The PDK used here is ASAP7 with modified .lib files: the timing, capacitance and power values were changed, while the .lef, .gds and wire RC files are unchanged. All results below are for the modified .lib, and differ from what the original PDK gives.

File: config.mk
export PLATFORM = asap7
export DESIGN_NAME = rx_serial
export DESIGN_NICKNAME = d
export VERILOG_FILES = /design/src/rtl/rx_serial_pkg.sv /design/src/rtl/rx_sync.sv /design/src/rtl/rx_serial.sv
export SDC_FILE = /design/constraint.sdc
export NUM_CORES = 1
export LEC_CHECK = 0
export CORE_ASPECT_RATIO = 1.1
export CORE_MARGIN = 1.2
export CORE_UTILIZATION = 30
export CORNER = WC
export DETAILED_ROUTE_END_ITERATION = 6
export DONT_BUFFER_PORTS = 1
export GPL_TIMING_DRIVEN = 1
export PLACE_DENSITY = 0.58
export SLEW_MARGIN = 20
export SYNTH_ARGS = -nofsm -noshare
export SYNTH_HDL_FRONTEND = slang
export SYNTH_SLANG_ARGS = --single-unit
export WC_NLDM_LIB_FILES = /design/modified/asap7sc7p5t_AO_RVT_SS_nldm_211120.lib /design/modified/asap7sc7p5t_INVBUF_RVT_SS_nldm_220122.lib /design/modified/asap7sc7p5t_OA_RVT_SS_nldm_211120.lib /design/modified/asap7sc7p5t_SIMPLE_RVT_SS_nldm_211120.lib /design/modified/asap7sc7p5t_SEQ_RVT_SS_nldm_220123.lib
File: constraint.sdc
# times in ps, capacitances in fF
create_clock -name clk100 -period 1125 [get_ports clk100]
set_input_delay 225 -clock clk100 [delete_from_list [all_inputs] [get_ports clk100]]
set_output_delay 225 -clock clk100 [all_outputs]
set_load 5 [all_outputs]
File: src/rtl/rx_serial_pkg.sv
// Shared constants for the 8N1 UART receiver: FSM state encodings, data
// width and the bit-period counter width helper.
// Latency: n/a (package). Backpressure: n/a.
package rx_serial_pkg;

    localparam int DATA_BITS = 8;

    // FSM state encodings, kept as plain constants for legacy tools.
    typedef logic [2:0] state_t;
    localparam logic [2:0] ST_IDLE  = 3'd0;
    localparam logic [2:0] ST_START = 3'd1;
    localparam logic [2:0] ST_DATA  = 3'd2;
    localparam logic [2:0] ST_STOP  = 3'd3;
    localparam logic [2:0] ST_BREAK = 3'd4;

    // Width of a counter that must reach rconst-1.
    function automatic int cnt_width(input int rconst);
        return (rconst > 1) ? $clog2(rconst) : 1;
    endfunction

endpackage

File: src/rtl/rx_sync.sv
// Two-flop synchronizer for the asynchronous serial line, resets to idle (1).
// Latency: 2 cycles pin-to-o_q. Backpressure: none (free-running).
//
// Ports:
//   i_clk      system clock
//   i_reset    synchronous active-high reset (both stages load 1)
//   i_d        asynchronous input
//   o_q        synchronized output (second stage)
//   o_q_early  first-stage output, one cycle ahead of o_q; only meant as a
//              look-ahead tap that is outvoted by its fully synchronized
//              neighbours when it disagrees
module rx_sync (
    input  logic i_clk,
    input  logic i_reset,
    input  logic i_d,
    output logic o_q,
    output logic o_q_early
);

    logic r_meta;
    logic r_sync;

    always_ff @(posedge i_clk) begin
        if (i_reset) begin
            r_meta <= 1'b1;
            r_sync <= 1'b1;
        end else begin
            r_meta <= i_d;
            r_sync <= r_meta;
        end
    end

    assign o_q       = r_sync;
    assign o_q_early = r_meta;

endmodule

File: src/rtl/rx_serial.sv
// UART receiver, 8N1, LSB first; one-cycle ready strobe per byte, ferr on bad stop bit.
// Latency: ready/ferr assert t0+RCONST/2+9*RCONST+1 (t0 = first cycle synchronized line is low).
// Backpressure: none; the consumer must take rbyte on the ready strobe.
//
// Ports:
//   clk100  system clock        reset  synchronous active-high reset
//   rx      async serial input (idle 1)
//   rbyte   last good byte (held)  ready  byte strobe
//   ferr    framing error strobe   busy   frame or break in progress
// Build option: define RX_SERIAL_MAJORITY_EN for 2-of-3 voting around each
// bit centre; otherwise a single sample at the centre cycle is used.
module rx_serial
    import rx_serial_pkg::*;
#(
    parameter int RCONST = 108  // clock cycles per bit, must be >= 8
) (
    input  logic                 clk100,
    input  logic                 reset,
    input  logic                 rx,
    output logic [DATA_BITS-1:0] rbyte,
    output logic                 ready,
    output logic                 ferr,
    output logic                 busy
);

    localparam int             CW        = cnt_width(RCONST);
    localparam int             HALF      = RCONST / 2;
    localparam logic [CW-1:0]  CNT_LAST  = CW'(RCONST - 1);
    // Loaded on the t0 edge so the counter hits CNT_LAST at t0+HALF.
    localparam logic [CW-1:0]  CNT_START = CW'(RCONST - HALF);

    logic                 w_rxs;
    logic                 w_rxs_early;
    logic                 w_sample;
    logic                 w_tick;

    state_t               r_state;
    logic [CW-1:0]        r_cnt;
    logic [2:0]           r_bidx;
    logic [DATA_BITS-1:0] r_shift;
    logic [DATA_BITS-1:0] r_rbyte;
    logic                 r_ready;
    logic                 r_ferr;

    rx_sync u_sync (
        .i_clk     (clk100),
        .i_reset   (reset),
        .i_d       (rx),
        .o_q       (w_rxs),
        .o_q_early (w_rxs_early)
    );

`ifdef RX_SERIAL_MAJORITY_EN
    // Vote over rxs at centre-1, centre and centre+1. The centre+1 value is
    // taken from the synchronizer's first stage (it becomes rxs next cycle),
    // so the registered decision lands at centre+1 and strobe timing matches
    // the single-sample build.
    logic r_rxs_d;

    always_ff @(posedge clk100) begin
        if (reset) begin
            r_rxs_d <= 1'b1;
        end else begin
            r_rxs_d <= w_rxs;
        end
    end

    assign w_sample = (r_rxs_d & w_rxs) | (r_rxs_d & w_rxs_early) | (w_rxs & w_rxs_early);
`else
    logic w_unused_early;
    assign w_unused_early = w_rxs_early;
    assign w_sample       = w_rxs;
`endif

    assign w_tick = (r_cnt == CNT_LAST);

    always_ff @(posedge clk100) begin
        if (reset) begin
            r_state <= ST_IDLE;
            r_cnt   <= '0;
            r_bidx  <= '0;
            r_shift <= '0;
            r_rbyte <= '0;
            r_ready <= 1'b0;
            r_ferr  <= 1'b0;
        end else begin
            r_ready <= 1'b0;
            r_ferr  <= 1'b0;
            case (r_state)
                ST_IDLE: begin
                    if (!w_rxs) begin
                        r_state <= ST_START;
                        r_cnt   <= CNT_START;
                        r_bidx  <= '0;
                    end
                end
                ST_START: begin
                    if (w_tick) begin
                        r_cnt <= '0;
                        // High at the start-bit centre: a glitch, not a frame.
                        r_state <= w_sample ? ST_IDLE : ST_DATA;
                    end else begin
                        r_cnt <= r_cnt + CW'(1);
                    end
                end
                ST_DATA: begin
                    if (w_tick) begin
                        r_cnt <= '0;
                        // Shift in at the MSB so the first bit ends at bit 0.
                        r_shift <= {w_sample, r_shift[DATA_BITS-1:1]};
                        if (r_bidx == 3'(DATA_BITS - 1)) begin
                            r_state <= ST_STOP;
                        end else begin
                            r_bidx <= r_bidx + 3'd1;
                        end
                    end else begin
                        r_cnt <= r_cnt + CW'(1);
                    end
                end
                ST_STOP: begin
                    if (w_tick) begin
                        r_cnt <= '0;
                        if (w_sample) begin
                            r_rbyte <= r_shift;
                            r_ready <= 1'b1;
                            r_state <= ST_IDLE;
                        end else begin
                            r_ferr  <= 1'b1;
                            r_state <= ST_BREAK;
                        end
                    end else begin
                        r_cnt <= r_cnt + CW'(1);
                    end
                end
                ST_BREAK: begin
                    // Wait out a held-low line so it yields a single ferr.
                    if (w_rxs) begin
                        r_state <= ST_IDLE;
                    end
                end
                default: begin
                    r_state <= ST_IDLE;
                end
            endcase
        end
    end

    assign rbyte = r_rbyte;
    assign ready = r_ready;
    assign ferr  = r_ferr;
    assign busy  = (r_state != ST_IDLE);

endmodule

File: asap7_excerpts/config.mk
# Excerpt of asap7/config.mk
# The design's config.mk overrides what is set with ?=.
export DONT_USE_CELLS          = *x1p*_ASAP7* *xp*_ASAP7*
export DONT_USE_CELLS          += SDF* ICG*
export IO_PLACER_H             ?= M4
export IO_PLACER_V             ?= M5
export PLACE_DENSITY ?= 0.60
export MIN_ROUTING_LAYER       ?= M2
export MIN_CLK_ROUTING_LAYER   ?= M4
export MAX_ROUTING_LAYER       ?= M7
File: asap7_excerpts/tech.lef
# Excerpt of asap7/lef/asap7_tech_1x_201209.lef
LAYER M2
  TYPE ROUTING ;
  DIRECTION HORIZONTAL ;
  WIDTH 0.018 ;
  PITCH 0.045 0.036 ;
END M2
LAYER M3
  TYPE ROUTING ;
  DIRECTION VERTICAL ;
  PITCH 0.036 ;
  WIDTH 0.018 ;
END M3
LAYER M4
  TYPE ROUTING ;
  DIRECTION HORIZONTAL ;
  PITCH 0.048 ;
  WIDTH 0.024 ;
END M4
LAYER M5
  TYPE ROUTING ;
  DIRECTION VERTICAL ;
  PITCH 0.048 ;
  WIDTH 0.024 ;
END M5
LAYER M6
  TYPE ROUTING ;
  DIRECTION HORIZONTAL ;
  PITCH 0.064 ;
  WIDTH 0.032 ;
END M6
LAYER M7
  TYPE ROUTING ;
  DIRECTION VERTICAL ;
  PITCH 0.064 ;
  WIDTH 0.032 ;
  TYPE ROUTING ;
  DIRECTION VERTICAL ;
END M7
# Excerpt of asap7/lef/asap7sc7p5t_28_R_1x_220121a.lef
SITE asap7sc7p5t
  CLASS CORE ;
  SIZE 0.054 BY 0.270 ;
END asap7sc7p5t
File: asap7_excerpts/setRC.tcl
# Excerpt of asap7/setRC.tcl
# Resistance in kohm and capacitance in fF, per um of wire. Final timing uses extracted values instead.
set_layer_rc -layer M2 -resistance 4.62311E-02 -capacitance 1.84542E-01
set_layer_rc -layer M3 -resistance 3.63251E-02 -capacitance 1.53955E-01
set_layer_rc -layer M4 -resistance 2.03083E-02 -capacitance 1.89434E-01
set_layer_rc -layer M5 -resistance 1.93005E-02 -capacitance 1.71593E-01
set_layer_rc -layer M6 -resistance 1.18619E-02 -capacitance 1.76146E-01
set_layer_rc -layer M7 -resistance 1.25311E-02 -capacitance 1.47030E-01
set_wire_rc -signal -resistance 3.23151E-02 -capacitance 1.73323E-01
set_wire_rc -clock -resistance 5.13971E-02 -capacitance 1.44549E-01
File: asap7_excerpts/modified/cells.lib
/* modified .lib: these are not the original PDK's values */
/* Excerpt of the modified library that the flow read. It holds, for a selection of cell families,
   the type with the most instances after synthesis of run 1. It also covers part of the worst setup
   path after synthesis of run 1. Some of that path's arcs have their delay table, with only the
   index points near the path's slews and loads. Where several tables fit an arc's edges, the
   slowest sets its delay; tables that set no delay on this path are left out. The other tables are
   samples, cut to their first index points. Units and nominal conditions, the same in each file,
   are given once. Other cells, attributes and tables are omitted. */
/* /design/modified/asap7sc7p5t_AO_RVT_SS_nldm_211120.lib (modified) */
library (asap7sc7p5t_AO_RVT_SS_nldm_211120) {
  delay_model : table_lookup;
  capacitive_load_unit (1,ff);
  leakage_power_unit : "1pW";
  time_unit : "1ps";
  voltage_unit : "1V";
  nom_voltage : 0.63;
  lu_table_template (delay_template_7x7_x1) {
    variable_1 : input_net_transition;
    variable_2 : total_output_net_capacitance;
  }
  cell (AO21x1_ASAP7_75t_R) {
    area : 0.08748;
    leakage_power () {
      value : 1978.51;
    }
    pin (Y) {
      direction : output;
      function : "(A1 * A2) + (B)";
      timing () {
        related_pin : "A1";
        timing_sense : positive_unate;
        timing_type : combinational;
        cell_rise (delay_template_7x7_x1) {
          index_1 ("5, 10");
          index_2 ("0.72, 1.44, 2.88");
          values ( \
            "30.663, 37.1879, 49.2093", \
            "32.2321, 38.7609, 50.7805" \
          );
        }
      }
    }
    pin (A1) {
      direction : input;
      capacitance : 0.45791;
      rise_capacitance : 0.45791;
      fall_capacitance : 0.451283;
    }
    pin (A2) {
      direction : input;
      capacitance : 0.470144;
      rise_capacitance : 0.469932;
      fall_capacitance : 0.470144;
    }
    pin (B) {
      direction : input;
      capacitance : 0.470935;
      rise_capacitance : 0.467553;
      fall_capacitance : 0.470935;
    }
  }
}
/* /design/modified/asap7sc7p5t_INVBUF_RVT_SS_nldm_220122.lib (modified) */
library (asap7sc7p5t_INVBUF_RVT_SS_nldm_211120) {
  lu_table_template (delay_template_7x7_x1) {
    variable_1 : input_net_transition;
    variable_2 : total_output_net_capacitance;
  }
  power_lut_template (power_template_7x7_x1) {
    variable_1 : input_transition_time;
    variable_2 : total_output_net_capacitance;
  }
  cell (BUFx2_ASAP7_75t_R) {
    area : 0.0729;
    leakage_power () {
      value : 1414.43;
    }
    pin (Y) {
      direction : output;
      function : "A";
      internal_power () {
        related_pin : "A";
        rise_power (power_template_7x7_x1) {
          index_1 ("5, 10");
          index_2 ("1.44, 2.88");
          values ( \
            "0.115025, 0.120264", \
            "0.113434, 0.118498" \
          );
        }
      }
    }
    pin (A) {
      direction : input;
      capacitance : 0.410265;
      rise_capacitance : 0.410265;
      fall_capacitance : 0.410164;
    }
  }
  cell (BUFx6f_ASAP7_75t_R) {
    area : 0.1458;
    pin (Y) {
      direction : output;
      function : "A";
      timing () {
        related_pin : "A";
        timing_sense : positive_unate;
        timing_type : combinational;
        cell_rise (delay_template_7x7_x1) {
          index_1 ("40, 80");
          index_2 ("2.88, 5.76");
          values ( \
            "43.1367, 48.0633", \
            "55.3914, 60.5748" \
          );
        }
      }
    }
    pin (A) {
      direction : input;
      capacitance : 0.906584;
      rise_capacitance : 0.906584;
      fall_capacitance : 0.905596;
    }
  }
  cell (INVx1_ASAP7_75t_R) {
    area : 0.04374;
    leakage_power () {
      value : 728.373;
    }
    pin (Y) {
      direction : output;
      function : "!A";
      timing () {
        related_pin : "A";
        timing_sense : negative_unate;
        timing_type : combinational;
        cell_rise (delay_template_7x7_x1) {
          index_1 ("5, 10, 20");
          index_2 ("0.72, 1.44, 2.88");
          values ( \
            "15.5996, 22.9586, 37.4896", \
            "18.3776, 25.7874, 40.335", \
            "23.8797, 31.4452, 46.0255" \
          );
        }
      }
    }
    pin (A) {
      direction : input;
      capacitance : 0.561403;
      rise_capacitance : 0.561403;
      fall_capacitance : 0.560769;
    }
  }
}
/* /design/modified/asap7sc7p5t_OA_RVT_SS_nldm_211120.lib (modified) */
library (asap7sc7p5t_OA_RVT_SS_nldm_211120) {
  lu_table_template (delay_template_7x7_x1) {
    variable_1 : input_net_transition;
    variable_2 : total_output_net_capacitance;
  }
  power_lut_template (power_template_7x7_x1) {
    variable_1 : input_transition_time;
    variable_2 : total_output_net_capacitance;
  }
  cell (OA211x2_ASAP7_75t_R) {
    area : 0.11664;
    leakage_power () {
      value : 2536.53;
    }
    pin (Y) {
      direction : output;
      function : "(A1 * B * C) + (A2 * B * C)";
      timing () {
        related_pin : "B";
        timing_sense : positive_unate;
        timing_type : combinational;
        when : "(A1 * A2 * C)";
        cell_fall (delay_template_7x7_x1) {
          index_1 ("10, 20, 40");
          index_2 ("1.44, 2.88");
          values ( \
            "55.4563, 61.8061", \
            "58.7229, 65.0701", \
            "65.8878, 72.2307" \
          );
        }
      }
      internal_power () {
        related_pin : "C";
        when : "(!A1 * A2 * B)";
        rise_power (power_template_7x7_x1) {
          index_1 ("5, 10");
          index_2 ("1.44, 2.88, 5.76");
          values ( \
            "0.167277, 0.17166, 0.177893", \
            "0.16649, 0.170887, 0.177177" \
          );
        }
      }
    }
    pin (A1) {
      direction : input;
      capacitance : 0.37559;
      rise_capacitance : 0.373545;
      fall_capacitance : 0.37559;
    }
    pin (A2) {
      direction : input;
      capacitance : 0.399564;
      rise_capacitance : 0.399564;
      fall_capacitance : 0.399191;
    }
    pin (B) {
      direction : input;
      capacitance : 0.302902;
      rise_capacitance : 0.302902;
      fall_capacitance : 0.298746;
    }
    pin (C) {
      direction : input;
      capacitance : 0.311379;
      rise_capacitance : 0.311379;
      fall_capacitance : 0.305663;
    }
  }
}
/* /design/modified/asap7sc7p5t_SIMPLE_RVT_SS_nldm_211120.lib (modified) */
library (asap7sc7p5t_SIMPLE_RVT_SS_nldm_211120) {
  lu_table_template (delay_template_7x7_x1) {
    variable_1 : input_net_transition;
    variable_2 : total_output_net_capacitance;
  }
  cell (AND2x2_ASAP7_75t_R) {
    area : 0.08748;
    leakage_power () {
      value : 1445.41;
    }
    pin (Y) {
      direction : output;
      function : "(A * B)";
    }
    pin (A) {
      direction : input;
      capacitance : 0.326672;
      rise_capacitance : 0.326672;
      fall_capacitance : 0.319122;
    }
    pin (B) {
      direction : input;
      capacitance : 0.357983;
      rise_capacitance : 0.357618;
      fall_capacitance : 0.357983;
    }
  }
  cell (AND5x2_ASAP7_75t_R) {
    area : 0.2916;
    pin (Y) {
      direction : output;
      function : "(A * B * C * D * E)";
      timing () {
        related_pin : "E";
        timing_sense : positive_unate;
        timing_type : combinational;
        cell_rise (delay_template_7x7_x1) {
          index_1 ("40, 80, 160");
          index_2 ("5.76, 11.52");
          values ( \
            "125.915, 157.92", \
            "135.488, 167.69", \
            "149.209, 181.837" \
          );
        }
      }
    }
    pin (A) {
      direction : input;
      capacitance : 0.679494;
      rise_capacitance : 0.677608;
      fall_capacitance : 0.679494;
    }
    pin (B) {
      direction : input;
      capacitance : 0.646125;
      rise_capacitance : 0.646125;
      fall_capacitance : 0.623586;
    }
    pin (C) {
      direction : input;
      capacitance : 0.66599;
      rise_capacitance : 0.66599;
      fall_capacitance : 0.642986;
    }
    pin (D) {
      direction : input;
      capacitance : 0.643849;
      rise_capacitance : 0.643849;
      fall_capacitance : 0.615507;
    }
    pin (E) {
      direction : input;
      capacitance : 0.633691;
      rise_capacitance : 0.633691;
      fall_capacitance : 0.606042;
    }
  }
  cell (NAND2x1_ASAP7_75t_R) {
    area : 0.08748;
    leakage_power () {
      value : 948.507;
    }
    pin (Y) {
      direction : output;
      function : "(!A) + (!B)";
      timing () {
        related_pin : "B";
        timing_sense : negative_unate;
        timing_type : combinational;
        cell_fall (delay_template_7x7_x1) {
          index_1 ("20, 40");
          index_2 ("0.72, 1.44, 2.88");
          values ( \
            "18.8402, 23.9033, 32.6683", \
            "24.3186, 31.2714, 42.2167" \
          );
        }
      }
    }
    pin (A) {
      direction : input;
      capacitance : 0.675176;
      rise_capacitance : 0.675176;
      fall_capacitance : 0.651467;
    }
    pin (B) {
      direction : input;
      capacitance : 0.674844;
      rise_capacitance : 0.674777;
      fall_capacitance : 0.674844;
    }
  }
  cell (NOR2x1_ASAP7_75t_R) {
    area : 0.08748;
    leakage_power () {
      value : 960.296;
    }
    pin (Y) {
      direction : output;
      function : "(!A * !B)";
    }
    pin (A) {
      direction : input;
      capacitance : 0.658143;
      rise_capacitance : 0.639164;
      fall_capacitance : 0.658143;
    }
    pin (B) {
      direction : input;
      capacitance : 0.668958;
      rise_capacitance : 0.668958;
      fall_capacitance : 0.667752;
    }
  }
  cell (NOR2x2_ASAP7_75t_R) {
    area : 0.1458;
    pin (Y) {
      direction : output;
      function : "(!A * !B)";
      timing () {
        related_pin : "A";
        timing_sense : negative_unate;
        timing_type : combinational;
        cell_rise (delay_template_7x7_x1) {
          index_1 ("40, 80, 160, 320");
          index_2 ("1.44, 2.88, 5.76");
          values ( \
            "30.0441, 37.7083, 51.2392", \
            "36.247, 45.9941, 62.4188", \
            "42.3919, 55.3976, 76.6619", \
            "46.855, 64.5554, 93.5874" \
          );
        }
      }
    }
    pin (A) {
      direction : input;
      capacitance : 1.26709;
      rise_capacitance : 1.23098;
      fall_capacitance : 1.26709;
    }
    pin (B) {
      direction : input;
      capacitance : 1.34905;
      rise_capacitance : 1.34905;
      fall_capacitance : 1.34729;
    }
  }
  cell (OR3x1_ASAP7_75t_R) {
    area : 0.08748;
    leakage_power () {
      value : 781.131;
    }
    pin (Y) {
      direction : output;
      function : "(A) + (B) + (C)";
      timing () {
        related_pin : "A";
        timing_sense : positive_unate;
        timing_type : combinational;
        cell_rise (delay_template_7x7_x1) {
          index_1 ("5, 10, 20");
          index_2 ("0.72, 1.44");
          values ( \
            "20.2133, 25.3341", \
            "22.0458, 27.1917", \
            "25.7002, 30.8189" \
          );
        }
      }
    }
    pin (A) {
      direction : input;
      capacitance : 0.455819;
      rise_capacitance : 0.455819;
      fall_capacitance : 0.455204;
    }
    pin (B) {
      direction : input;
      capacitance : 0.424049;
      rise_capacitance : 0.418576;
      fall_capacitance : 0.424049;
    }
    pin (C) {
      direction : input;
      capacitance : 0.424482;
      rise_capacitance : 0.417067;
      fall_capacitance : 0.424482;
    }
  }
}
/* /design/modified/asap7sc7p5t_SEQ_RVT_SS_nldm_220123.lib (modified) */
library (asap7sc7p5t_SEQ_RVT_SS_nldm_220123) {
  lu_table_template (delay_template_7x7) {
    variable_1 : input_net_transition;
    variable_2 : total_output_net_capacitance;
  }
  power_lut_template (passive_power_template_7x1) {
    variable_1 : input_transition_time;
  }
  cell (DFFHQNx1_ASAP7_75t_R) {
    area : 0.2916;
    leakage_power () {
      value : 3242.69;
    }
    pin (QN) {
      direction : output;
      function : "IQN";
      timing () {
        related_pin : "CLK";
        timing_sense : non_unate;
        timing_type : rising_edge;
        cell_fall (delay_template_7x7) {
          index_1 ("5, 10");
          index_2 ("1.44, 2.88, 5.76, 11.52");
          values ( \
            "104.29, 121.945, 147.648, 189.767", \
            "106.731, 124.404, 150.115, 192.226" \
          );
        }
      }
    }
    pin (CLK) {
      direction : input;
      capacitance : 0.334978;
      rise_capacitance : 0.334925;
      fall_capacitance : 0.334978;
      internal_power () {
        when : "(!D * !QN)";
        fall_power (passive_power_template_7x1) {
          index_1 ("5, 10, 20");
          values ( \
            "0.469354, 0.467167, 0.462906" \
          );
        }
      }
    }
    pin (D) {
      direction : input;
      capacitance : 0.393545;
      rise_capacitance : 0.393545;
      fall_capacitance : 0.388993;
    }
    ff (IQN,IQNN) {
      clocked_on : "CLK";
      next_state : "!D";
    }
  }
}
# results with the modified .lib
Word level (Yosys, flattened, before mapping)
Index checks and enable logic that the tools add are counted.
Widths: inputs -> output; s select.
- register bits after elaboration: 33
- bits of input ports: 3
- output and inout port bits: 11
- word-level logic and storage cells: 55
- add/subtract/negate cells: 2
- equal/unequal tests: 13
- mux-type cells: 18
- bitwise operators: 2
- reductions and logical operators: 11
- operator list (cell ; number):
    $mux 3 ; 10
    $pmux 3 s5 ; 1
    $mux 7 ; 2
    $pmux 7 s2 ; 1
    $ne 2x2->1 const B ; 6
    $add 7x1->7 const B ; 1
    $eq 7x7->1 const B ; 1
    $eq 3x2->1 const B ; 2
    $eq 3x3->1 const B ; 2
    $pmux 3 s2 ; 1
    $reduce_and 6->1 ; 1
    $reduce_or 3->1 ; 2
    $reduce_and 2->1 ; 2
    $reduce_and 4->1 ; 1
    $reduce_bool 2->1 ; 2
    $add 3x1->3 const B ; 1
    $eq 3x1->1 const B ; 1
    $logic_not 3->1 ; 1
    $reduce_and 3->1 ; 1
    $reduce_bool 3->1 ; 1
    $mux 1 ; 2
    $mux 2 ; 1
    $ne 2x1->1 const B ; 1
    $not 1->1 ; 2

Logic depth before layout (Yosys ltp)
Gate-level depths: netlist of run 1.
- depth after elaboration: 4
- gate-level depth with buffers: 8
- depth with buffers taken out: 5

Modules after synthesis
A second synthesis of run 1 with hierarchy kept.
- cell total of the unflattened synthesis: 194
- area total of the unflattened synthesis: 24.873 sq um
- modules (own cells, without submodules) (module ; times used ; cells each ; area an instance (sq um) ; seq. area each (sq um)):
    rx_serial ; 1 ; 186 ; 23.780 ; 9.040
    rx_sync ; 1 ; 8 ; 1.094 ; 0.583

Worst setup path after synthesis of run 1
Ideal clock, no wire load.
- kind: reg2reg
- start point: reg r_cnt[0]
- end point: reg r_rbyte[2], in the netlist rbyte[2]
- setup time: 11.5 ps
- arrival time: 578.6 ps
- data required time: 1113.5 ps
- path slack: 534.9 ps
- stages on the path, launching flop included: 8
- buffers on the path: 2
- clock period less this slack: 590.1 ps
- cell sequence: DFFHQNx1 > NOR2x2 > AND5x2 > AND5x2 > BUFx6f > NAND2x1 > OA211x2 > BUFx6f
- longest elaborated chain between the ends: 2
- ends and longest elaborated chain (item ; RTL line ; source):
    start, declared ; rx_serial.sv:38 ; logic [CW-1:0] r_cnt;
    start signal, assigned ; rx_serial.sv:103 ; r_cnt <= r_cnt + CW'(1);
    start signal, assigned ; rx_serial.sv:117 ; r_cnt <= r_cnt + CW'(1);
    start signal, assigned ; rx_serial.sv:132 ; r_cnt <= r_cnt + CW'(1);
    $eq 7x7->1 ; rx_serial.sv:75 ; assign w_tick = (r_cnt == CNT_LAST);
    $reduce_and 3->1 (no source line) ; n/a ;
    end signal, assigned ; rx_serial.sv:124 ; r_rbyte <= r_shift;
    end, declared ; rx_serial.sv:41 ; logic [DATA_BITS-1:0] r_rbyte;
No other way between the ends.
A chain may end at the register's enable or synchronous reset.

Worst setup path in the final report of run 1
- start point: reg r_state[2]
- end point: out busy
- longest elaborated chain between the ends: 1
- ends and longest elaborated chain (item ; RTL line ; source):
    start, declared ; rx_serial.sv:37 ; state_t r_state;
    start signal, assigned ; rx_serial.sv:101 ; r_state <= w_sample ? ST_IDLE : ST_DATA;
    $reduce_bool 3->1 ; rx_serial.sv:151 ; assign busy = (r_state != ST_IDLE);
    end, declared ; rx_serial.sv:23 ; output logic busy
No other way between the ends.

The excerpt's cells in the synthesized netlist of run 1
- cells by type (library cell ; number ; area (sq um)):
    DFFHQNx1 ; 33 ; 9.623
    BUFx2 ; 27 ; 1.968
    INVx1 ; 27 ; 1.181
    NAND2x1 ; 21 ; 1.837
    OA211x2 ; 20 ; 2.333
    AO21x1 ; 9 ; 0.787
    AND2x2 ; 6 ; 0.525
    OR3x1 ; 6 ; 0.525
    NOR2x1 ; 5 ; 0.437
    BUFx6f ; 3 ; 0.437
    AND5x2 ; 2 ; 0.583
    NOR2x2 ; 1 ; 0.146
    other types (13) ; 40 ; 4.345
    total ; 200 ; 24.728

Worst setup path after synthesis of run 1, arc by arc
Ideal clock, no wire load.
- kind: reg2reg
- launch clock arrival: 0.0 ps
- arcs (library cell ; timing arc ; edge in and out ; input slew (ps) ; fanout ; load (fF) ; arc delay (ps)):
    DFFHQNx1 ; CLK->QN ; rise->fall ; 0.0 ; 6 ; 3.46 ; 124.7
    NOR2x2 ; A->Y ; fall->rise ; 81.5 ; 4 ; 1.95 ; 39.8
    AND5x2 ; E->Y ; rise->rise ; 50.6 ; 10 ; 4.83 ; 123.3
    AND5x2 ; E->Y ; rise->rise ; 76.9 ; 6 ; 4.28 ; 126.5
    BUFx6f ; A->Y ; rise->rise ; 71.2 ; 10 ; 4.50 ; 55.6
    NAND2x1 ; B->Y ; rise->fall ; 25.4 ; 1 ; 0.30 ; 17.1
    OA211x2 ; B->Y ; fall->fall ; 20.4 ; 1 ; 0.91 ; 56.5
    BUFx6f ; A->Y ; fall->fall ; 22.2 ; 1 ; 0.39 ; 35.2
- arrival time: 578.6 ps
- data required time: 1113.5 ps
- path slack: 534.9 ps

# results with the modified .lib
==> results of run 1 <==
[stage by stage]
step | hold slack, ps | total power [µW] | setup slack, ps | area [µm²] | std cells
3_3_place_gp | 92.4 | 39.6 | 542 | 24.4 | 239
6_report | 90.8 | 49.8 | 493 | 24.9 | 247
4_1_cts | 91.7 | 50.3 | 484 | 24.9 | 247
3_5_place_dp | 92.2 | 39.5 | 537 | 24.4 | 239
2_1_floorplan | 90.4 | 39.2 | 535 | 24.7 | 200
5_1_grt | 85.8 | 51.6 | 462 | 24.9 | 247
[metal layers]
layer  wire, µm  share of wire  GRT usage
M2          157           0.43     0.0801
M3          168           0.47     0.0643
M4           24          0.066     0.0161
M5           10          0.028     0.0148
M6            0              0          0
M7            0              0          0
[state kept, by name, indices dropped and copies added, names as in the netlist]
register          cells
r_cnt                 7
r_shift               8
r_state               3
r_bidx                3
ferr                  1
rbyte                 8
u_sync.o_q            1
u_sync.o_q_early      1
ready                 1
[where the power goes]
part           internal (µW)  leakage [µW]  switching (µW)
Sequential              29.6        0.0885            1.14
Combinational           4.02         0.185            3.24
Clock                   4.01       0.00570            7.51
Total                   37.6         0.279            11.9
[path summary, 6_finish.rpt]
| kind | slack (ps) | endpoint | depth (start not counted) | from |
|---|---|---|---|---|
| hold / removal | 91 | u_sync.o_q$_SDFF_PP1_ | 1 | u_sync.o_q_early$_SDFF_PP1_ |
| setup reg to reg | 528 | ready$_SDFF_PP0_ | 4 | r_cnt[0]$_SDFFE_PP0P_ |
| hold reg to reg | 91 | u_sync.o_q$_SDFF_PP1_ | 1 | u_sync.o_q_early$_SDFF_PP1_ |
| setup / recovery | 493 | busy | 1 | r_state[2]$_SDFFE_PP0P_ |
[logic make-up after synthesis]
| logic type | synth area share |
|---|---|
| and+or+nand+nor | 0.254 |
| DFF | 0.389 |
| AOI/OAI and AO/OA | 0.212 |
| buffers and inverters | 0.145 |
[placed cells by master (no fill, tap or decap), drive strengths merged]
cell type	Yosys	layout
OA21	10	10
AO21	9	9
INV	27	29
AOI21	3	3
OR4	4	4
AO221	1	1
OAI21	3	3
BUF	30	7
OR2	4	4
AND3	6	6
AO32	1	1
NAND2	21	21
OAI22	1	1
OA211	20	20
AND2	6	6
OR5	1	1
DFFHQN	33	33
NAND3	1	1
OR3	6	6
NOR2	6	6
AND4	4	4
AND5	3	3
[cell type report]
cell class              instances  area, µm²  area share
clock buffers                   6      0.437      0.0175
clock inverters                 2      0.117     0.00468
inverters                      27       1.18      0.0473
multi-input cells             110       11.5       0.462
flip-flops and latches         33       9.62       0.386
well taps                      68       1.98      0.0795
repair buffers                  1     0.0875     0.00351
==> impl_metrics.csv, run 1 <==
group,metric,value,unit
run_status,outcome,"completed",
sta,setup_tns,0,ps
sta,fmax,1580,MHz
critical_path,critical_path_class,"flop to output port",
critical_path,cp.required,900,ps
critical_path,critical_path.slowest_cell,"DFFHQNx1",
detailed_routing,initialDrtViolationCount,38,
sta,setup_violations,0,
cells_and_area,drive_above_1_share,0.296,
synth,syn_area_per_cell,0.124,µm²
clock_tree,cts_setup_buffers,0,
sta,rsz0062_at_grt,"false",
synth,synthTopCellsByArea,"DFFHQNx1 (39%), OA211x2 (9.4%), BUFx2 (8.0%)",
clock_tree,clk_path_buf_depth,2,
global_routing,grt_pass1_vias,1340,
floorplan,initial_core_util,0.314,
clock_tree,cts_buffers,5,
floorplan,rows,34,
global_routing,grt_max_degree,23,
sta,slew_headroom,0.437,
critical_path,endpoint_kind,"output port",
clock_tree,clock_sinks,33,
global_routing,grt_usage,0.0357,
synth,netlist-cell-type-count,25,
floorplan,die_x,11.1,µm
critical_path,crit_fanout,11,
power_and_ir_drop,p_per_area,2000,mW/mm²
cells_and_area,finalCoreUtilization,0.317,
global_routing,gr-total-overflow,0,
cells_and_area,areaGrowthSynthToFinish,0.883,%
synth,synth_top_area_frac,0.389,
placement,hpwl,260,µm
detailed_routing,dr.pass1.iters,4,
critical_path,cp_top_family,"flip-flops",
clock_tree,clk_pin_slew,52,ps
power_and_ir_drop,ir_drop,0.441,mV
detailed_routing,ant_nets,0,
power_and_ir_drop,power.leakage,0.279,µW
sta,tightest_slew,180,ps
critical_path,slowest_delay,185,ps
sta,timing.final.crit_share,0.561,
detailed_routing,post_drt_wl_per_cell,1.46,µm
clock_tree,clock_latency,96,ps
floorplan,die-area,132,µm²
cells_and_area,fill_cells,365,
critical_path,worstPathCellList,"NAND3x2",
sta,slew_viol_final,0,
synth,yosysMostFrequentCell,"DFFHQNx1",
sta,finalHoldViolations,0,
detailed_routing,viasPerCell,5.86,
synth,synth-seq-area-share,0.389,
clock_tree,cts.repair.resized,0,
synth,synthFlopType,"DFFHQNx1",
synth,netlist.top_cell.by_area,"DFFHQNx1",
flow_run,maxCapViolations,0,
detailed_routing,drt-total-wl,361,µm
synth,ys_ff_latch,33,
clock_tree,htreeDepth,2,
cells_and_area,finalNetCount,181,
clock_tree,cts-root-buf,"BUFx2",
critical_path,crit_arrival,407,ps
synth,synth_area,24.7,µm²
sta,fin_skew,8.22,ps
global_routing,grt_pass1_wl,601,µm
placement,placement.io_buffers,0,
floorplan,die_h,11.9,µm
floorplan,core_area,78.8,µm²
synth,synth_common_cells,"DFFHQNx1 (33), BUFx2 (27), INVx1 (27)",
critical_path,startpoint_type,"flop",
placement,place.gp.congestion,0.494,
detailed_routing,num_vias,1448,
synth,synth_cells,200,
synth,synthArstFlopShare,0,
sta,period_needed,632,ps
critical_path,path_buf_inv,0,
detailed_routing,drc,0,
clock_tree,cts_tree,"done",
cells_and_area,num_antenna_cells,0,
floorplan,num_io_pins,14,
min_path,min_path_type,"flop to flop",
clock_tree,cts_hold_buf,0,
synth,yosysWarnings,1,
synth,synth_nets,203,
(Power assumes the default switching activity.)
==> run 2, diff against run 1 <==
==> constraint.sdc (replaced) <==
# times in ps, capacitances in fF
create_clock -name clk100 -period 650 [get_ports clk100]
set_input_delay 130 -clock clk100 [delete_from_list [all_inputs] [get_ports clk100]]
set_output_delay 130 -clock clk100 [all_outputs]
set_load 5 [all_outputs]
# results with the modified .lib
==> impl_metrics.csv, run 2 (synthesis gave the netlist of run 1 again) <==
group,metric,value,unit
placement,dp_worst_setup_slack,66.0,ps
power_and_ir_drop,power.leakage,0.285,µW
placement,place.gp.congestion,0.490,
sta,timing.final.crit_share,0.905,
sta,finalHoldViolations,0,
global_routing,grt_pass1_wl,625,µm
sta,fin_skew,7.97,ps
power_and_ir_drop,seqPwrFrac,0.616,
floorplan,die-area,132,µm²
critical_path,cpMostUsedCell,"AND5x2",
detailed_routing,wl_m3,170,µm
power_and_ir_drop,p_int,65.4,µW
cells_and_area,areaGrowthSynthToFinish,2.24,%
critical_path,path_buf_inv,0,
cells_and_area,layout_commonest_cell,"DFFHQNx1",
global_routing,grt_pass1_vias,1404,
cells_and_area,num_antenna_cells,0,
clock_tree,clk_pin_slew,53,ps
sta,fmax,1700,MHz
power_and_ir_drop,p_per_area,3420,mW/mm²
cells_and_area,mostFrequentLayoutCells,"DFFHQNx1 (33), INVx1 (27), NAND2x1 (21), OA211x2 (20), OA21x2 (10)",
floorplan,rows,34,
floorplan,num_io_pins,14,
sta,setup_violations,0,
power_and_ir_drop,p_total,86.5,µW
detailed_routing,ant_nets,0,
cells_and_area,fill_cells,358,
sta,slew_headroom,0.551,
cells_and_area,finalCoreUtilization,0.321,
placement,placement.io_buffers,0,
global_routing,grt_max_degree,24,
detailed_routing,num_vias,1493,
clock_tree,clk_path_buf_depth,2,
clock_tree,cts_buffers,5,
flow_run,maxCapViolations,0,
power_and_ir_drop,p_switching,20.9,µW
critical_path,slowest_delay,155,ps
clock_tree,clock_sinks,33,
cells_and_area,seqCellArea,9.62,µm²
global_routing,gr-total-overflow,0,
placement,hpwl,265,µm
critical_path,critical_path.slowest_cell,"AND5x2",
min_path,min_path_type,"primary input to flop",
cells_and_area,drive_above_1_share,0.311,
power_and_ir_drop,swShare,0.241,
detailed_routing,wl_m2,162,µm
sta,period_needed,588,ps
critical_path,endpoint_kind,"flop",
critical_path,critical_path_class,"flop to flop",
sta,tightest_slew,144,ps
detailed_routing,initialDrtViolationCount,43,
power_and_ir_drop,p_comb_frac,0.151,
detailed_routing,post_drt_wl_per_cell,1.47,µm
critical_path,cp_top_family,"simple AND/OR/NAND/NOR gates",
critical_path,worstPathCellList,"NOR2x2 -> AND5x2 -> AND5x2 -> AND2x2",
critical_path,crit_arrival,659,ps
clock_tree,cts_tree,"done",
detailed_routing,viasPerCell,5.95,
sta,slew_viol_final,0,
floorplan,die_x,11.1,µm
critical_path,crit_fanout,15,
global_routing,grt_usage,0.0365,
sta,setup_tns,0,ps
detailed_routing,drc,0,
critical_path,startpoint_type,"flop",
detailed_routing,dr_wl_m4,26,µm
detailed_routing,dr.pass1.iters,2,
clock_tree,clock_latency,97,ps
power_and_ir_drop,p_clk_frac,0.233,
detailed_routing,drt-total-wl,369,µm
cells_and_area,finalNetCount,185,
sta,rsz0062_at_grt,"false",
clock_tree,cts-root-buf,"BUFx2",
sta,setup_ws,61.9,ps
critical_path,cp.required,721,ps
power_and_ir_drop,ir_drop,0.722,mV
clock_tree,htreeDepth,2,
cells_and_area,multi_input_area,11.5,µm²
run_status,outcome,"completed",
floorplan,core_area,78.8,µm²
floorplan,initial_core_util,0.314,
floorplan,die_h,11.9,µm
## run 2: cell types whose count changed in the layout (fill, tap and decap cells not counted)
cell	previous run	this run
BUFx2	6	7
BUFx3	1	4
## run 2: power groups by stage
stage / registers (µW) / clock network (µW) / logic [µW]
finish: 53.3 / 20.2 / 13.1
global route: 53.5 / 22.2 / 13.8
CTS: 53.3 / 20.7 / 13.0
detailed placement: 55.4 / 0 / 12.9
global placement: 55.4 / 0 / 13.0
floorplan: 55.1 / 0 / 12.5
## run 2: metrics by stage
stage          area (µm²)  hold slack, ps  std cells
3_5_place_dp         24.7            92.1        242
3_3_place_gp         24.7            91.5        242
6_report             25.3            26.8        251
5_1_grt              25.3            17.0        251
4_1_cts              25.2           0.969        250
2_1_floorplan        24.7            90.4        200
## run 2: layer usage
metal  part of all wire  track usage
M7                    0            0
M6                    0            0
M5                0.027       0.0138
M4                0.070       0.0170
M3                 0.46       0.0683
M2                 0.44       0.0795
## run 2: layout make-up
class | count | share of cell area
inverter | 27 | 0.0467
sequential | 33 | 0.381
clock buffer | 6 | 0.0173
tap | 68 | 0.0784
multi-input combinational | 110 | 0.456
timing repair buffer | 5 | 0.0167
clock inverter | 2 | 0.00461
## run 2: path summary, 6_finish.rpt
kind,start,cells past startpoint,slack (ps),endpoint
worst max-delay path,r_cnt[0]$_SDFFE_PP0P_,4,62,ready$_SDFF_PP0_
worst min-delay path,rx,1,27,u_sync.o_q_early$_SDFF_PP1_
worst max register to register,r_cnt[0]$_SDFFE_PP0P_,4,62,ready$_SDFF_PP0_
worst min register to register,u_sync.o_q_early$_SDFF_PP1_,1,91,u_sync.o_q$_SDFF_PP1_
## run 2: repair_timing
item                                   4_1_cts  5_1_grt
gates resized for setup                      0        0
endpoints found under the hold margin        0        1
hold buffers                                 0        1
setup buffers                                0        0
==> run 3, diff against run 2 <==
--- a/config.mk
+++ b/config.mk
@@ -13,6 +13,7 @@
 export DONT_BUFFER_PORTS = 1
 export GPL_TIMING_DRIVEN = 1
 export PLACE_DENSITY = 0.58
+export REMOVE_ABC_BUFFERS = 1
 export SLEW_MARGIN = 20
 export SYNTH_ARGS = -nofsm -noshare
 export SYNTH_HDL_FRONTEND = slang
# results with the modified .lib
==> impl_metrics.csv, run 3 (synthesis gave the netlist of run 1 again) <==
group,metric,value,unit
run_status,outcome,"completed",
global_routing,gr-total-overflow,0,
critical_path,startpoint,"r_cnt[0]$_SDFFE_PP0P_",
critical_path,startpoint_type,"flop",
sta,tightest_slew,148,ps
clock_tree,clock_sinks,33,
cells_and_area,mostFrequentLayoutCells,"DFFHQNx1 (33), INVx1 (27), NAND2x1 (21), OA211x2 (20), OA21x2 (10)",
sta,rsz0062_at_grt,"false",
sta,finalHoldViolations,0,
clock_tree,cts.repair.resized,0,
clock_tree,clk_pin_slew,52,ps
detailed_routing,num_vias,1485,
placement,placement.io_buffers,0,
sta,setup_ws,63.1,ps
detailed_routing,post_drt_wl_per_cell,1.43,µm
floorplan,rows,34,
clock_tree,clk_path_buf_depth,2,
cells_and_area,design_area,25.5,µm²
detailed_routing,drt-total-wl,360,µm
global_routing,grt_pass1_vias,1404,
floorplan,die-area,132,µm²
sta,slew_headroom,0.538,
clock_tree,cts_setup_buffers,0,
critical_path,endpoint_kind,"flop",
clock_tree,cts_tree,"done",
power_and_ir_drop,p_per_area,3510,mW/mm²
global_routing,grt_max_degree,24,
clock_tree,cts_hold_buf,1,
flow_run,maxCapViolations,0,
min_path,hold_start,"rx",
sta,whs,26.3,ps
sta,fmax,1700,MHz
global_routing,grt_usage,0.0365,
power_and_ir_drop,power.leakage,0.289,µW
detailed_routing,dr.pass1.iters,2,
detailed_routing,viasPerCell,5.92,
floorplan,core_area,78.8,µm²
sta,fin_skew,7.23,ps
sta,period_needed,587,ps
placement,place.gp.congestion,0.496,
cells_and_area,num_antenna_cells,0,
cells_and_area,layout_commonest_cell,"DFFHQNx1",
critical_path,r2r_start,"r_cnt[0]$_SDFFE_PP0P_",
critical_path,critical_path_class,"flop to flop",
detailed_routing,drc,0,
floorplan,num_io_pins,14,
critical_path,cp.required,720,ps
cells_and_area,finalNetCount,185,
placement,hpwl,266,µm
sta,slew_viol_final,0,
clock_tree,htreeDepth,2,
placement,place_area,24.7,µm²
critical_path,crit_fanout,15,
detailed_routing,ant_nets,0,
clock_tree,cts_buffers,5,
critical_path,crit_arrival,656,ps
critical_path,rr_worst_depth,4,
detailed_routing,initialDrtViolationCount,26,
cells_and_area,areaGrowthSynthToFinish,3.01,%
clock_tree,cts-root-buf,"BUFx2",
floorplan,initial_core_util,0.314,
placement,dp_worst_setup_slack,70.4,ps
floorplan,die_h,11.9,µm
min_path,min_path_type,"primary input to flop",
sta,timing.final.crit_share,0.903,
power_and_ir_drop,ir_drop,0.654,mV
sta,setup_tns,0,ps
global_routing,grt_pass1_wl,614,µm
cells_and_area,drive_above_1_share,0.311,
clock_tree,clock_latency,97,ps
floorplan,die_x,11.1,µm
sta,setup_violations,0,
min_path,holdPathStages,1,
[run 3: cell type report]
type	instances	area (µm²)
timing repair buffer	5	0.481
tap	68	1.98
sequential	33	9.62
inverter	27	1.18
clock buffer	7	0.612
multi-input combinational	110	11.5
clock inverter	1	0.0729
fill	363	53.3
[run 3: through the flow]
stage | cells | util | power (µW)
after CTS | 251 | 0.323 | 90.0
after global routing | 251 | 0.323 | 92.6
after floorplan | 170 | - | 66.7
after global placement | 242 | 0.314 | 68.3
after detailed placement | 242 | 0.314 | 68.4
final | 251 | 0.323 | 89.4
[run 3: critical path: stages, from the launching register on]
cell	delay [ps]
DFFHQNx1	151
NOR2x2	42
AND5x2	130
AND5x2	153
AND2x2	80
[run 3: report_power, final]
| part | internal (µW) | total, µW | switching [µW] | leakage, µW |
|---|---|---|---|---|
| clock network | 10.2 | 23.1 | 13.0 | 0.00781 |
| registers | 51.3 | 53.3 | 1.95 | 0.0885 |
| logic | 7.16 | 13.0 | 5.62 | 0.193 |
[run 3: layer usage]
layer / global-route usage / up-vias / part of all wire / wire length, µm
M1: - / 619 / - / -
M3: 0.0676 / 57 / 0.46 / 164
M7: 0 / - / 0 / 0
M2: 0.0799 / 798 / 0.43 / 156
M4: 0.0158 / 11 / 0.081 / 29
M6: 0 / 0 / 0 / 0
M5: 0.0157 / 0 / 0.028 / 10
[run 3: path summary, 6_finish.rpt]
kind	end	slack, ps
setup / recovery	ready$_SDFF_PP0_	63
hold / removal	u_sync.o_q_early$_SDFF_PP1_	26
setup reg to reg	ready$_SDFF_PP0_	63
hold reg to reg	u_sync.o_q$_SDFF_PP1_	91
